<file path="src/rtl/video_pattern_gen.sv">
// ---------------------------------------------------------------------------
// video_pattern_gen
//
// Purpose:
//     Parameterised raster timing generator plus multi-mode test-pattern
//     engine. It is the head of the video pipeline and feeds the scaler,
//     overlay and HDMI/LVDS transmitter.
//
//     Counter state (h, v) is decoded and pattern pixels are computed
//     combinationally. Every output is then registered once, so syncs,
//     de, active coordinates and RGB all leave on the same clock edge.
//     The pattern mode and the solid colour are latched only at frame start.
//
// Ports:
//     pix_clk    in   pixel clock, rising edge
//     rst_out    in   synchronous reset, active-high
//     mode_in    in   pattern select (0 bars, 1 ramp, 2 checker, 3 solid,
//                     4 moving bar, 5-7 black)
//     solid_rgb  in   {R,G,B} colour used by solid mode
//     vs_out     out  vertical sync, active level VS_POL
//     hs_out     out  horizontal sync, active level HS_POL
//     de_out     out  active-video enable
//     r_out      out  red channel
//     g_out      out  green channel
//     b_out      out  blue channel
//     act_x      out  active column, 0 outside active video
//     act_y      out  active line, 0 outside active video
//     frame_cnt  out  completed-frame counter, wraps at 0xFFFF
//     mode_cur   out  pattern mode being displayed this frame
// ---------------------------------------------------------------------------
module video_pattern_gen #(
    parameter int COLOR_DEPTH = 8,
    parameter int X_BITS      = 12,
    parameter int Y_BITS      = 12,
    parameter int H_TOTAL     = 2200,
    parameter int H_SYNC      = 44,
    parameter int H_BP        = 148,
    parameter int H_ACT       = 1920,
    parameter int V_TOTAL     = 1125,
    parameter int V_SYNC      = 5,
    parameter int V_BP        = 36,
    parameter int V_ACT       = 1080,
    parameter int HS_POL      = 1,
    parameter int VS_POL      = 1,
    parameter int CHK_LOG2    = 6,
    parameter int RAMP_SHIFT  = 3
) (
    input  logic                     pix_clk,
    input  logic                     rst_out,
    input  logic [2:0]               mode_in,
    input  logic [3*COLOR_DEPTH-1:0] solid_rgb,
    output logic                     vs_out,
    output logic                     hs_out,
    output logic                     de_out,
    output logic [COLOR_DEPTH-1:0]   r_out,
    output logic [COLOR_DEPTH-1:0]   g_out,
    output logic [COLOR_DEPTH-1:0]   b_out,
    output logic [X_BITS-1:0]        act_x,
    output logic [Y_BITS-1:0]        act_y,
    output logic [15:0]              frame_cnt,
    output logic [2:0]               mode_cur
);

    // Timing landmarks, all expressed at counter width.
    localparam logic [X_BITS-1:0] H_LAST     = X_BITS'(H_TOTAL - 1);
    localparam logic [X_BITS-1:0] H_SYNC_END = X_BITS'(H_SYNC);
    localparam logic [X_BITS-1:0] H_DE_START = X_BITS'(H_SYNC + H_BP);
    localparam logic [X_BITS-1:0] H_DE_END   = X_BITS'(H_SYNC + H_BP + H_ACT);
    localparam logic [Y_BITS-1:0] V_LAST     = Y_BITS'(V_TOTAL - 1);
    localparam logic [Y_BITS-1:0] V_SYNC_END = Y_BITS'(V_SYNC);
    localparam logic [Y_BITS-1:0] V_DE_START = Y_BITS'(V_SYNC + V_BP);
    localparam logic [Y_BITS-1:0] V_DE_END   = Y_BITS'(V_SYNC + V_BP + V_ACT);

    localparam int                   BAR_W   = H_ACT / 8;
    localparam int                   MAX_INT = (1 << COLOR_DEPTH) - 1;
    localparam logic [COLOR_DEPTH-1:0] MAXV  = {COLOR_DEPTH{1'b1}};
    localparam logic                 HS_ON   = (HS_POL != 0);
    localparam logic                 VS_ON   = (VS_POL != 0);
    localparam int                   WIDE    = X_BITS + COLOR_DEPTH;

    // Reject timing sets that cannot be represented or would break the
    // bar divisor, the checker bit select or the colour-depth range.
    if (COLOR_DEPTH < 4 || COLOR_DEPTH > 12 ||
        H_SYNC + H_BP + H_ACT >= H_TOTAL ||
        V_SYNC + V_BP + V_ACT >= V_TOTAL ||
        H_TOTAL >= (1 << X_BITS) || V_TOTAL >= (1 << Y_BITS) ||
        H_ACT < 8 || X_BITS < 3 ||
        CHK_LOG2 >= X_BITS || CHK_LOG2 >= Y_BITS) begin : g_paramCheck
        $fatal(1, "video_pattern_gen: illegal parameter set");
    end

    logic [X_BITS-1:0]        r_hCnt;
    logic [Y_BITS-1:0]        r_vCnt;
    logic [15:0]              r_frameCnt;
    logic [2:0]               r_modeCur;
    logic [3*COLOR_DEPTH-1:0] r_solid;
    logic [X_BITS-1:0]        r_barPos;

    logic                     r_vs;
    logic                     r_hs;
    logic                     r_de;
    logic [COLOR_DEPTH-1:0]   r_r;
    logic [COLOR_DEPTH-1:0]   r_g;
    logic [COLOR_DEPTH-1:0]   r_b;
    logic [X_BITS-1:0]        r_actX;
    logic [Y_BITS-1:0]        r_actY;

    logic                     w_hLast;
    logic                     w_vLast;
    logic                     w_frameStart;
    logic                     w_hsAct;
    logic                     w_vsAct;
    logic                     w_de;
    logic [X_BITS-1:0]        w_ax;
    logic [Y_BITS-1:0]        w_ay;
    logic [X_BITS:0]          w_barNext;
    logic [X_BITS-1:0]        w_barQuot;
    logic [2:0]               w_barIdx;
    logic [X_BITS-1:0]        w_ramp;
    logic [COLOR_DEPTH-1:0]   w_rampSat;
    logic [X_BITS:0]          w_movEnd;
    logic                     w_inMovBar;
    logic                     w_chkOn;
    logic [COLOR_DEPTH-1:0]   w_r;
    logic [COLOR_DEPTH-1:0]   w_g;
    logic [COLOR_DEPTH-1:0]   w_b;

    // Raster decode from the current counter state. vs follows v_cnt, which
    // only moves when h wraps, so it naturally changes at h = 0.
    always_comb begin
        w_hLast      = (r_hCnt == H_LAST);
        w_vLast      = (r_vCnt == V_LAST);
        w_frameStart = (r_hCnt == '0) && (r_vCnt == '0);
        w_hsAct      = (r_hCnt < H_SYNC_END);
        w_vsAct      = (r_vCnt < V_SYNC_END);
        w_de         = (r_hCnt >= H_DE_START) && (r_hCnt < H_DE_END) &&
                       (r_vCnt >= V_DE_START) && (r_vCnt < V_DE_END);
        w_ax         = w_de ? (r_hCnt - H_DE_START) : '0;
        w_ay         = w_de ? (r_vCnt - V_DE_START) : '0;
    end

    // Moving-bar origin is kept as a running (frame*4) mod H_ACT so no
    // multiplier or divider is needed; it snaps back to 0 when frame_cnt wraps.
    always_comb begin
        w_barNext = {1'b0, r_barPos} + (X_BITS+1)'(4);
        if (w_barNext >= (X_BITS+1)'(H_ACT)) begin
            w_barNext = w_barNext - (X_BITS+1)'(H_ACT);
        end
    end

    // Per-pixel pattern generation. The bar divisor is an elaboration-time
    // constant; columns past the last full bar clamp to bar 7 (black).
    always_comb begin
        w_barQuot  = w_ax / X_BITS'(BAR_W);
        w_barIdx   = (w_barQuot > X_BITS'(7)) ? 3'd7 : w_barQuot[2:0];
        w_ramp     = w_ax >> RAMP_SHIFT;
        w_rampSat  = (WIDE'(w_ramp) > WIDE'(MAX_INT)) ? MAXV : COLOR_DEPTH'(w_ramp);
        w_movEnd   = {1'b0, r_barPos} + (X_BITS+1)'(8);
        w_inMovBar = ({1'b0, w_ax} >= {1'b0, r_barPos}) && ({1'b0, w_ax} < w_movEnd);
        w_chkOn    = w_ax[CHK_LOG2] ^ w_ay[CHK_LOG2];
        w_r        = '0;
        w_g        = '0;
        w_b        = '0;
        if (w_de) begin
            case (r_modeCur)
                3'd0: begin
                    // Bar index bits map directly onto the classic bar order.
                    w_r = {COLOR_DEPTH{~w_barIdx[1]}};
                    w_g = {COLOR_DEPTH{~w_barIdx[2]}};
                    w_b = {COLOR_DEPTH{~w_barIdx[0]}};
                end
                3'd1: begin
                    w_r = w_rampSat;
                    w_g = w_rampSat;
                    w_b = w_rampSat;
                end
                3'd2: begin
                    w_r = {COLOR_DEPTH{w_chkOn}};
                    w_g = {COLOR_DEPTH{w_chkOn}};
                    w_b = {COLOR_DEPTH{w_chkOn}};
                end
                3'd3: begin
                    w_r = r_solid[3*COLOR_DEPTH-1:2*COLOR_DEPTH];
                    w_g = r_solid[2*COLOR_DEPTH-1:COLOR_DEPTH];
                    w_b = r_solid[COLOR_DEPTH-1:0];
                end
                3'd4: begin
                    w_r = {COLOR_DEPTH{w_inMovBar}};
                    w_g = {COLOR_DEPTH{w_inMovBar}};
                    w_b = {COLOR_DEPTH{w_inMovBar}};
                end
                default: begin
                    w_r = '0;
                    w_g = '0;
                    w_b = '0;
                end
            endcase
        end
    end

    // Counters, frame-start latching and the single output register stage.
    // Reset aborts the current frame; the first edge after release then
    // processes h = 0, v = 0 as a normal frame start.
    always_ff @(posedge pix_clk) begin
        if (rst_out) begin
            r_hCnt     <= '0;
            r_vCnt     <= '0;
            r_frameCnt <= '0;
            r_modeCur  <= '0;
            r_solid    <= '0;
            r_barPos   <= '0;
            r_vs       <= ~VS_ON;
            r_hs       <= ~HS_ON;
            r_de       <= 1'b0;
            r_r        <= '0;
            r_g        <= '0;
            r_b        <= '0;
            r_actX     <= '0;
            r_actY     <= '0;
        end else begin
            r_hCnt <= w_hLast ? '0 : (r_hCnt + 1'b1);
            if (w_hLast) begin
                r_vCnt <= w_vLast ? '0 : (r_vCnt + 1'b1);
            end
            if (w_hLast && w_vLast) begin
                r_frameCnt <= r_frameCnt + 16'd1;
                r_barPos   <= (r_frameCnt == 16'hFFFF) ? '0 : X_BITS'(w_barNext);
            end
            if (w_frameStart) begin
                r_modeCur <= mode_in;
                r_solid   <= solid_rgb;
            end
            r_vs   <= w_vsAct ? VS_ON : ~VS_ON;
            r_hs   <= w_hsAct ? HS_ON : ~HS_ON;
            r_de   <= w_de;
            r_r    <= w_r;
            r_g    <= w_g;
            r_b    <= w_b;
            r_actX <= w_ax;
            r_actY <= w_ay;
        end
    end

    assign vs_out    = r_vs;
    assign hs_out    = r_hs;
    assign de_out    = r_de;
    assign r_out     = r_r;
    assign g_out     = r_g;
    assign b_out     = r_b;
    assign act_x     = r_actX;
    assign act_y     = r_actY;
    assign frame_cnt = r_frameCnt;
    assign mode_cur  = r_modeCur;

endmodule

</file>
<file path="config.mk">
export PLATFORM = ihp-sg13g2
export DESIGN_NAME = video_pattern_gen
export DESIGN_NICKNAME = d
export VERILOG_FILES = /design/src/rtl/video_pattern_gen.sv
export SDC_FILE = /design/constraint.sdc
export NUM_CORES = 1
export LEC_CHECK = 0
export BUFFER_PORTS_ARGS = -buffer_cell sg13g2_buf_4
export CORE_MARGIN = 20
export CORE_UTILIZATION = 50
export DETAILED_ROUTE_END_ITERATION = 16
export PLACE_DENSITY_LB_ADDON = 0.15
export RECOVER_POWER = 25
export SYNTH_ARGS = -nofsm -noshare
export SYNTH_HDL_FRONTEND = slang
export SYNTH_SLANG_ARGS = --single-unit
</file>
<file path="constraint.sdc">
create_clock -name pix_clk -period 4.44 [get_ports pix_clk]
set_input_delay 0.666 -clock pix_clk [delete_from_list [all_inputs] [get_ports pix_clk]]
set_output_delay 0.666 -clock pix_clk [all_outputs]
set_load 0.01 [all_outputs]
</file>
==> run_results.csv, run 1 <==
group,metric,value,unit
global_route,antenna_found_initial,0,
timing,fin_crit_sh,59.3,%
route,via_per_inst,5.79,
placement,routabilityCongestion,0.535,
power,ir_drop,5200,uV
clock_tree,cts_tree,"built",
finish,regArea,6220,um^2
finish,fillers,1174,
synthesis,synth_simple_gate_area_share,20.9,%
setup_path,path_buf_inv,2,
global_route,grt_start_max_net_pins,17,
finish,nNetsFinal,1028,
synthesis,ys_warn_count,1,
timing,fmaxAchievable,380,MHz
synthesis,synth.avg_cell_area,16.7,um^2
timing,tightest_slew,779,ps
setup_path,cp_max_fo,8,
synthesis,synth_xor_area_share,6.89,%
run_status,violations,"max-fanout violations",
clock_tree,clk_pin_slew,20,ps
floorplanning,die-width,198,um
floorplanning,core,23800,um^2
synthesis,muxShareOfSynthArea,0.584,%
setup_path,path_delay_family,"compound AO/OA/AOI/OAI gates",
synthesis,netlist_instances,742,
synthesis,synth_top_flop_cell,"dfrbpq_1",
timing,fanout_violations,1,
route,vias,5779,
route,wl_per_cell,25.0,um
clock_tree,ctsHoldBuffers,0,
clock_tree,cts_buffer_depth,3,
synthesis,synth.distinct_cells,41,
global_route,grt_pass1_vias,5940,
clock_tree,clk_latency,370,ps
synthesis,synth-seq-area-share,50.1,%
clock_tree,postCtsSetupBuffers,0,
finish,final_cell_mix,"dfrbpq_1 (127), tiehi (127), nand2_1 (87), nor2_1 (80), buf_1 (75)",
clock_tree,cts_root_buffer,"buf_8",
placement,dp_cells,948,
setup_path,cp_cell_sequence,"nor4_1 > nand3_1 > a221oi_1 > and2_2 > buf_1 > nand2_1 > a221oi_1 > a22oi_1 > a21o_1 > buf_1 > a21oi_2",
route,drtIter0Drc,383,
route,route.detailed.drc,0,
timing,slew_headroom,68.9,%
finish,stdcell_count,998,
floorplanning,die_h,198,um
finish,synthToLayoutAreaGrowth,26.5,%
floorplanning,std_cell_rows,40,
timing,slew_violations,0,
finish,drive_gt1_share,13.8,%
global_route,grt-ovfl-total,0,
finish,multi_input_area,5280,um^2
global_route,grt_pass1_wl,39.4,mm
setup_path,end_kind,"flip-flop",
setup_path,critPathSlowestCell,"a221oi_1",
clock_tree,clock-sinks,127,
setup_path,cp_slowest_stage_delay,420,ps
timing,hold_violations,0,
timing,worst_hold_slack,251,ps
route,drt_wl_total,24.9,mm
power,power-per-cell-area,204,nW/um^2
synthesis,synth_comb_area_leader,"simple AND/OR/NAND/NOR gates",
route,antenna_left,0,
global_route,globalRouteTotalUtil,8.68,%
floorplanning,die-area,39100,um^2
setup_path,required,4670,ps
timing,rsz0062_at_grt,"no",
setup_path,r2r-start,"r_vCnt[7]",
floorplanning,nWellTaps,0,
clock_tree,cts.htree.levels,5,
power,power_leakage,0.605,uW
placement,port_buffers,97,
finish,num_antenna_cells,0,
route,first_pass_iters,5,
setup_path,cp.arrival,2870,ps
flow_run,maxCapViolCount,0,
clock_tree,cts_buffers,49,
floorplanning,start_util,52.2,%
timing,fin_crit,2630,ps
timing,fin_tns_setup,0,ps
clock_tree,cts.repair.resized,0,
synthesis,ys_ff_latch,127,
run_status,outcome,"complete, but fails checks",
floorplanning,pin_count,99,
placement,hpwlAfterDp,19.3,mm
min_path,hp-start,"r_hCnt[6]",
timing,skew,8.13,ps
synthesis,synth-compound-area-share,14.2,%
min_path,hp-class,"flip-flop to flip-flop",
setup_path,crit_path_start,"r_vCnt[7]",
timing,setup_violations,0,
setup_path,crit_type,"flip-flop to flip-flop",
setup_path,crit_path_start_kind,"flip-flop",
synthesis,netlist_area,12400,um^2
report_power, final:
group / total, uW / internal (uW) / switching (uW)
logic: 123 / 41.3 / 81.3
registers: 1600 / 1580 / 12.7
clock network: 1490 / 1070 / 425
total: 3210 / 2690 / 519
layer usage:
metal	global-route usage, %	wire length (um)	part of all wire, %	vias to the layer above
Metal5	0	72	0.29	-
Metal4	0.228	1180	4.8	5
Metal3	13.6	10700	43	158
Metal2	21.8	13000	52	2600
Metal1	-	-	-	3016
cells by family after synthesis:
logic type / after synthesis
multiplexers: 4
AO/OA/AOI/OAI: 158
AND/OR/NAND/NOR: 298
other: 2
flip-flops: 127
buffers and inverters: 94
XOR/XNOR: 59
state kept, by name (all words and copies together), names as in the netlist:
register   cells
r_solid       24
frame_cnt     16
act_y         12
r_hCnt        12
r_vCnt        12
act_x         11
r_barPos      10
b_out          8
g_out          8
r_out          8
mode_cur       3
de_out         1
hs_out         1
vs_out         1
cell type report:
cell class,instances,share of cell area [%]
clock inverters,1,0.0346
tie cells,129,5.96
inverters,22,0.774
clock buffers,49,9.57
flip-flops and latches,127,39.6
multi-input cells,519,33.6
repair buffers,151,10.5
worst reg2reg max path, delay by kind of cell (launching register included):
kind | cells | stage delay (ps)
AO/OA/AOI/OAI | 5 | 1020
buffers and inverters | 2 | 420
AND/OR/NAND/NOR | 4 | 860
flip-flops | 1 | 210
stage by stage:
stage	area [um^2]	power [uW]	setup WS [ps]	utilization, %
final	15700	3210	1810	66.0
after global routing	15700	3310	1580	66.0
after CTS	15900	3230	1920	66.7
after detailed placement	14400	1730	1950	60.4
after global placement	14400	1720	2060	60.4
after floorplan	13300	1690	2710	-
final timing paths:
path                            endpoint  slack, ps  cells after the start
worst max-delay path            b_out[3]       1810                     11
worst min-delay path            act_x[6]        250                      1
worst max register to register  b_out[3]       1810                     11
worst min register to register  act_x[6]        250                      1
synthesized netlist by cell type (2+ instances only):
library cell / instances / area, um^2
buf_1: 41 / 298
buf_16: 2 / 90.7
nand2_1: 87 / 631
nand3b_1: 4 / 50.8
xnor2_1: 33 / 479
buf_4: 5 / 72.6
nand3_1: 24 / 218
nor3_1: 12 / 109
xor2_1: 26 / 377
and2_1: 13 / 118
a21o_1: 7 / 88.9
buf_8: 7 / 165
or2_1: 12 / 109
mux2_1: 4 / 72.6
nor4_1: 7 / 76.2
inv_1: 21 / 114
nor2b_1: 12 / 109
o21ai_1: 32 / 290
and3_2: 2 / 25.4
and4_1: 4 / 58.1
nand2b_1: 10 / 90.7
nand2_2: 5 / 54.4
a21oi_1: 57 / 517
a221oi_1: 33 / 479
buf_2: 17 / 154
dfrbpq_1: 127 / 6220
nor4_2: 4 / 87.1
a21oi_2: 20 / 290
and3_1: 5 / 63.5
nand4_1: 7 / 76.2
or4_1: 5 / 72.6
a22oi_1: 9 / 97.6
nor2_1: 80 / 581
(Power assumes the default switching activity.)
==> inputs of run 2 (changes only) <==
--- a/config.mk
+++ b/config.mk
@@ -5,6 +5,7 @@
 export SDC_FILE = /design/constraint.sdc
 export NUM_CORES = 1
 export LEC_CHECK = 0
+export ABC_AREA = 1
 export BUFFER_PORTS_ARGS = -buffer_cell sg13g2_buf_4
 export CORE_MARGIN = 20
 export CORE_UTILIZATION = 50
==> constraint.sdc (replaced) <==
create_clock -name pix_clk -period 2.7 [get_ports pix_clk]
set_input_delay 0.405 -clock pix_clk [delete_from_list [all_inputs] [get_ports pix_clk]]
set_output_delay 0.405 -clock pix_clk [all_outputs]
set_load 0.01 [all_outputs]
==> run 2 against run 1 <==
  * Setup slack got worse by 1400 ps
  * Wire length fell by 7.2%
  * Via count fell by 2.5%
  * The run still ends with max-fanout violations unresolved
  * Combinational power rose by 81%
  * Total power rose by 65%
==> run_results.csv, run 2 <==
group,metric,value,unit
timing,fin_tns_setup,0,ps
synthesis,synth_comb_area_leader,"simple AND/OR/NAND/NOR gates",
route,wl_metal3,10.7,mm
placement,hpwlAfterDp,18.1,mm
route,route.detailed.drc,0,
route,first_pass_iters,4,
timing,hold_violations,0,
finish,largest_register_ffs,24,
synthesis,synth_common_cells,"dfrbpq_1 (127), nor2_1 (119), inv_1 (108)",
clock_tree,ctsHoldBuffers,0,
route,wl_metal2,11.7,mm
timing,fmaxAchievable,427,MHz
power,power_leakage,0.541,uW
synthesis,ys_ff_latch,127,
placement,port_buffers,97,
global_route,grt-ovfl-total,0,
clock_tree,clock-sinks,127,
floorplanning,std_cell_rows,39,
synthesis,synth_simple_gate_area_share,26.7,%
synthesis,muxShareOfSynthArea,0,%
synthesis,synth_top_area_share,52.6,%
synthesis,synth.avg_cell_area,14.8,um^2
placement,routabilityCongestion,0.534,
floorplanning,core,22600,um^2
flow_run,maxCapViolCount,0,
route,vias,5632,
clock_tree,cts.repair.resized,0,
run_status,outcome,"complete, but fails checks",
clock_tree,clk_latency,370,ps
setup_path,crit_type,"flip-flop to flip-flop",
setup_path,required,2940,ps
clock_tree,cts_tree,"built",
route,via_per_inst,5.21,
power,ir_drop,5710,uV
timing,setup_violations,0,
finish,final_util,68.6,%
synthesis,synth_top_flop_cell,"dfrbpq_1",
clock_tree,cts_root_buffer,"buf_8",
finish,final_cell_mix,"dfrbpq_1 (127), tiehi (127), nor2_1 (119), inv_1 (109), nand2_1 (88)",
power,power-per-cell-area,341,nW/um^2
floorplanning,start_util,52.3,%
run_status,violations,"max-fanout violations",
clock_tree,postCtsSetupBuffers,0,
finish,fillers,1124,
global_route,grt_pass1_wl,36.7,mm
timing,slew_violations,0,
finish,synthToLayoutAreaGrowth,31.3,%
floorplanning,die-area,37600,um^2
route,antenna_left,0,
synthesis,synth_xor_area_share,1.59,%
floorplanning,die_h,194,um
finish,nNetsFinal,1111,
route,drt_wl_total,23.1,mm
synthesis,netlist_area,11800,um^2
timing,fin_crit_sh,86.8,%
setup_path,crit_path_start_kind,"flip-flop",
floorplanning,nWellTaps,0,
global_route,antenna_found_initial,0,
clock_tree,cts_buffer_depth,3,
timing,fanout_violations,1,
route,wl_per_cell,21.4,um
timing,tightest_slew,453,ps
route,top_layer,"Metal5",
clock_tree,cts.htree.levels,5,
synthesis,synth.largest_area_cell,"dfrbpq_1",
global_route,globalRouteTotalUtil,8.58,%
route,route.metal4.wl,663,um
synthesis,synth_area_leaders,"dfrbpq_1 (53%), nor2_1 (7.3%), nand2_1 (5.3%)",
route,drtIter0Drc,240,
timing,slew_headroom,81.9,%
clock_tree,cts_buffers,49,
synthesis,synth-compound-area-share,11.5,%
synthesis,ys_warn_count,1,
finish,num_antenna_cells,0,
global_route,grt_start_max_net_pins,17,
setup_path,end_kind,"flip-flop",
global_route,grt_pass1_vias,5791,
finish,drive_gt1_share,14.2,%
finish,regMostFlops,"r_solid",
floorplanning,die-width,194,um
clock_tree,clk_pin_slew,20,ps
setup_path,cp.arrival,2580,ps
synthesis,synth-seq-area-share,52.6,%
setup_path,cp_max_fo,7,
synthesis,netlist_instances,798,
timing,fin_crit,2340,ps
floorplanning,pin_count,99,
timing,skew,18.5,ps
timing,rsz0062_at_grt,"no",
synthesis,synth.most_common_cell,"dfrbpq_1",
min_path,hp-class,"input pin to flip-flop",
synthesis,synth.distinct_cells,34,
[run 2: cell count changes after synthesis, sizes merged, moves of 22 or more]
| cell | delta |
|---|---|
| nor2b | +25 |
| xor2 | -24 |
| nor2 | +48 |
| nor3 | +50 |
| xnor2 | -22 |
| inv | +95 |
| a221oi | -30 |
| buf | -47 |
[run 2: cell type report]
| class | instances | area (um^2) | share of cell area, % |
|---|---|---|---|
| clock inverters | 1 | 5.44 | 0.0350 |
| inverters | 117 | 660 | 4.25 |
| flip-flops and latches | 127 | 6220 | 40.0 |
| multi-input cells | 527 | 4710 | 30.3 |
| clock buffers | 49 | 1500 | 9.68 |
| repair buffers | 131 | 1500 | 9.68 |
| tie cells | 129 | 936 | 6.03 |
[run 2: layer usage]
layer | up-vias | GRT usage [%]
Metal1 | 3123 | -
Metal2 | 2408 | 20.2
Metal3 | 97 | 14.6
Metal4 | 4 | 0.0837
Metal5 | - | 0
[run 2: critical path, stage by stage, from the launching register on]
cell and delay, ps:
dfrbpq_1 200, nor2_2 110, nand2_2 80, nand2_2 50, nand2_2 80, nand2_2 40
nand3_1 140, nor2b_2 100, nand3_1 180, nand2_2 80, buf_1 170, nor2_2 110
nor2_2 120, inv_4 50, a22oi_1 70, nand2_1 70, nand2_1 40, nand2_1 60
nand2_2 50, inv_2 30, nand2_2 80, buf_1 200, a21oi_1 90
[run 2: through the flow]
step / total power [uW] / cells / instance area, um^2 / setup slack, ps / hold slack [ps]
after detailed placement: 2870 / 1031 / 14200 / 387 / 279
after global routing: 5470 / 1081 / 15500 / 87.5 / 169
after CTS: 5330 / 1081 / 15700 / 348 / 174
final: 5300 / 1081 / 15500 / 357 / 199
after floorplan: 2790 / 925 / 12800 / 877 / 256
after global placement: 2870 / 1031 / 14200 / 465 / 272
[run 2: path summary, 6_finish.rpt]
path | start | end | slack (ps) | depth (start not counted)
worst min register to register | r_hCnt[0] | r_hCnt[0] | 280 | 1
worst max-delay path | r_vCnt[0] | g_out[0] | 360 | 22
worst max register to register | r_vCnt[0] | g_out[0] | 360 | 22
worst min-delay path | solid_rgb[6] | r_solid[6] | 200 | 3
[run 2: logic make-up after synthesis]
| logic type | Yosys count |
|---|---|
| AND/OR/NAND/NOR | 376 |
| buffers and inverters | 142 |
| AO/OA/AOI/OAI | 138 |
| flip-flops | 127 |
| XOR/XNOR | 13 |
| other | 2 |
[run 2: report_power, final]
group	total, uW	switching, uW	internal [uW]
Sequential	2630	22.3	2610
Clock	2450	694	1750
Combinational	223	140	82.9
==> inputs of run 3 (changes only) <==
--- a/config.mk
+++ b/config.mk
@@ -10,6 +10,7 @@
 export CORE_MARGIN = 20
 export CORE_UTILIZATION = 50
 export DETAILED_ROUTE_END_ITERATION = 16
+export MAX_ROUTING_LAYER = Metal4
 export PLACE_DENSITY_LB_ADDON = 0.15
 export RECOVER_POWER = 25
 export SYNTH_ARGS = -nofsm -noshare
==> run 3 against run 2 <==
  * The flow still finishes with violations (max-fanout violations)
  * Total power barely moved
  * Clock-buffer cell count is the same
  * First-iteration DRC count up 17%
  * Critical path depth did not move
  * Sequential cell count did not move
  * Critical endpoint unchanged
  * Wire length rose by 0.18%
==> run_results.csv, run 3 (synthesized netlist as in run 2, its figures left out) <==
group,metric,value,unit
run_status,outcome,"complete, but fails checks",
run_status,violations,"max-fanout violations",
global_route,grt_pass1_wl,36.8,mm
global_route,globalRouteTotalUtil,11.9,%
floorplanning,start_util,52.3,%
route,drt_wl_total,23.1,mm
power,power-per-cell-area,341,nW/um^2
setup_path,crit_type,"flip-flop to flip-flop",
flow_run,maxCapViolCount,0,
floorplanning,die_h,194,um
clock_tree,cts.repair.resized,0,
timing,slew_violations,0,
clock_tree,cts_root_buffer,"buf_8",
global_route,grt_start_max_net_pins,17,
clock_tree,cts_buffer_depth,3,
setup_path,path_delay_family,"simple AND/OR/NAND/NOR gates",
placement,hpwlAfterDp,18.1,mm
timing,worst_hold_slack,200,ps
floorplanning,nWellTaps,0,
finish,final_util,68.6,%
power,ir_drop,5700,uV
finish,stdcell_count,1081,
timing,hold_violations,0,
timing,rsz0062_at_grt,"no",
setup_path,crit_path_start,"r_vCnt[0]",
timing,fin_tns_setup,0,ps
setup_path,path_buf_inv,4,
timing,fin_crit,2340,ps
timing,skew,20.0,ps
route,vias,5631,
clock_tree,clk_latency,370,ps
clock_tree,ctsHoldBuffers,0,
floorplanning,std_cell_rows,39,
route,via_per_inst,5.21,
finish,final_cell_mix,"dfrbpq_1 (127), tiehi (127), nor2_1 (119), inv_1 (109), nand2_1 (88)",
timing,fin_crit_sh,86.8,%
setup_path,r2r-start,"r_vCnt[0]",
placement,port_buffers,97,
clock_tree,clk_pin_slew,20,ps
floorplanning,pin_count,99,
route,drtIter0Drc,281,
route,antenna_left,0,
power,power_leakage,0.541,uW
setup_path,end_kind,"flip-flop",
finish,drive_gt1_share,14.2,%
setup_path,cp_max_fo,7,
timing,fanout_violations,1,
timing,fmaxAchievable,427,MHz
route,route.detailed.drc,0,
finish,largest_register_ffs,24,
timing,tightest_slew,468,ps
clock_tree,cts_buffers,49,
placement,routabilityCongestion,0.662,
timing,fin_ws,356,ps
finish,regMostFlops,"r_solid",
route,wl_per_cell,21.4,um
finish,nNetsFinal,1111,
finish,num_antenna_cells,0,
clock_tree,cts_tree,"built",
placement,dp_cells,1031,
route,first_pass_iters,4,
timing,setup_violations,0,
timing,slew_headroom,81.3,%
clock_tree,postCtsSetupBuffers,0,
placement,pre_cts_slack,387,ps
setup_path,cp_cell_sequence,"nor2_2 > nand2_2 > nand2_2 > nand2_2 > nand2_2 > nand3_1 > nor2b_2 > nand3_1 > nand2_2 > buf_1 > nor2_2 > nor2_2 > inv_4 > a22oi_1 > nand2_1 > nand2_1 > nand2_1 > nand2_2 > inv_2 > nand2_2 > buf_1 > a21oi_1",
min_path,hp-class,"input pin to flip-flop",
setup_path,required,2940,ps
global_route,grt-ovfl-total,0,
setup_path,critPathSlowestCell,"dfrbpq_1",
global_route,antenna_found_initial,0,
setup_path,crit_path_start_kind,"flip-flop",
setup_path,cp_slowest_stage_delay,200,ps
clock_tree,cts.htree.levels,5,
min_path,hp-start,"solid_rgb[6]",
finish,synthToLayoutAreaGrowth,31.3,%
floorplanning,die-width,194,um
global_route,grt_pass1_vias,5867,
floorplanning,core,22600,um^2
setup_path,cp.arrival,2580,ps
clock_tree,clock-sinks,127,
setup_path,crit_path_frequent_cell,"nand2_2",
floorplanning,die-area,37600,um^2
[run 3: cell counts in the layout (fill, tap and decap cells not counted)]
Identical to the previous run, type by type.
[run 3: per-layer routing]
metal / global-route usage, % / wire length [um] / vias to the layer above / share of wire (%)
Metal4: 0.108 / 624 / 0 / 2.7
Metal1: - / - / 3118 / -
Metal3: 14.6 / 10700 / 94 / 46
Metal5: - / 0 / - / 0
Metal2: 20.2 / 11800 / 2419 / 51
[run 3: power by group]
group          internal, uW  switching (uW)  total, uW
clock                  1750             691       2450
sequential             2610            22.3       2630
combinational          82.9             140        223
total                  4450             853       5300
[run 3: worst reg2reg max path, stage by stage, from the launching register on]
cell and delay, ps:
dfrbpq_1 200, nor2_2 110, nand2_2 80, nand2_2 50
nand2_2 80, nand2_2 40, nand3_1 140, nor2b_2 100
nand3_1 180, nand2_2 80, buf_1 170, nor2_2 110
nor2_2 120, inv_4 50, a22oi_1 70, nand2_1 70
nand2_1 40, nand2_1 60, nand2_2 50, inv_2 30
nand2_2 80, buf_1 200, a21oi_1 90
[run 3: cell type report]
cell class / count / area [um^2]
multi-input cells: 527 / 4710
tie cells: 129 / 936
clock buffers: 49 / 1500
fillers: 1124 / 7110
inverters: 117 / 660
repair buffers: 131 / 1500
clock inverters: 1 / 5.44
flip-flops and latches: 127 / 6220
[run 3: per-stage QoR]
step	area (um^2)	total power, uW
final	15500	5300
after floorplan	12800	2790
after global placement	14200	2870
after CTS	15700	5330
after global routing	15500	5470
after detailed placement	14200	2870
[run 3: path summary, 6_finish.rpt]
kind	slack, ps	end	cells past startpoint
worst max-delay path	360	g_out[0]	22
worst min-delay path	200	r_solid[6]	3
worst max register to register	360	g_out[0]	22
worst min register to register	280	r_hCnt[0]	1
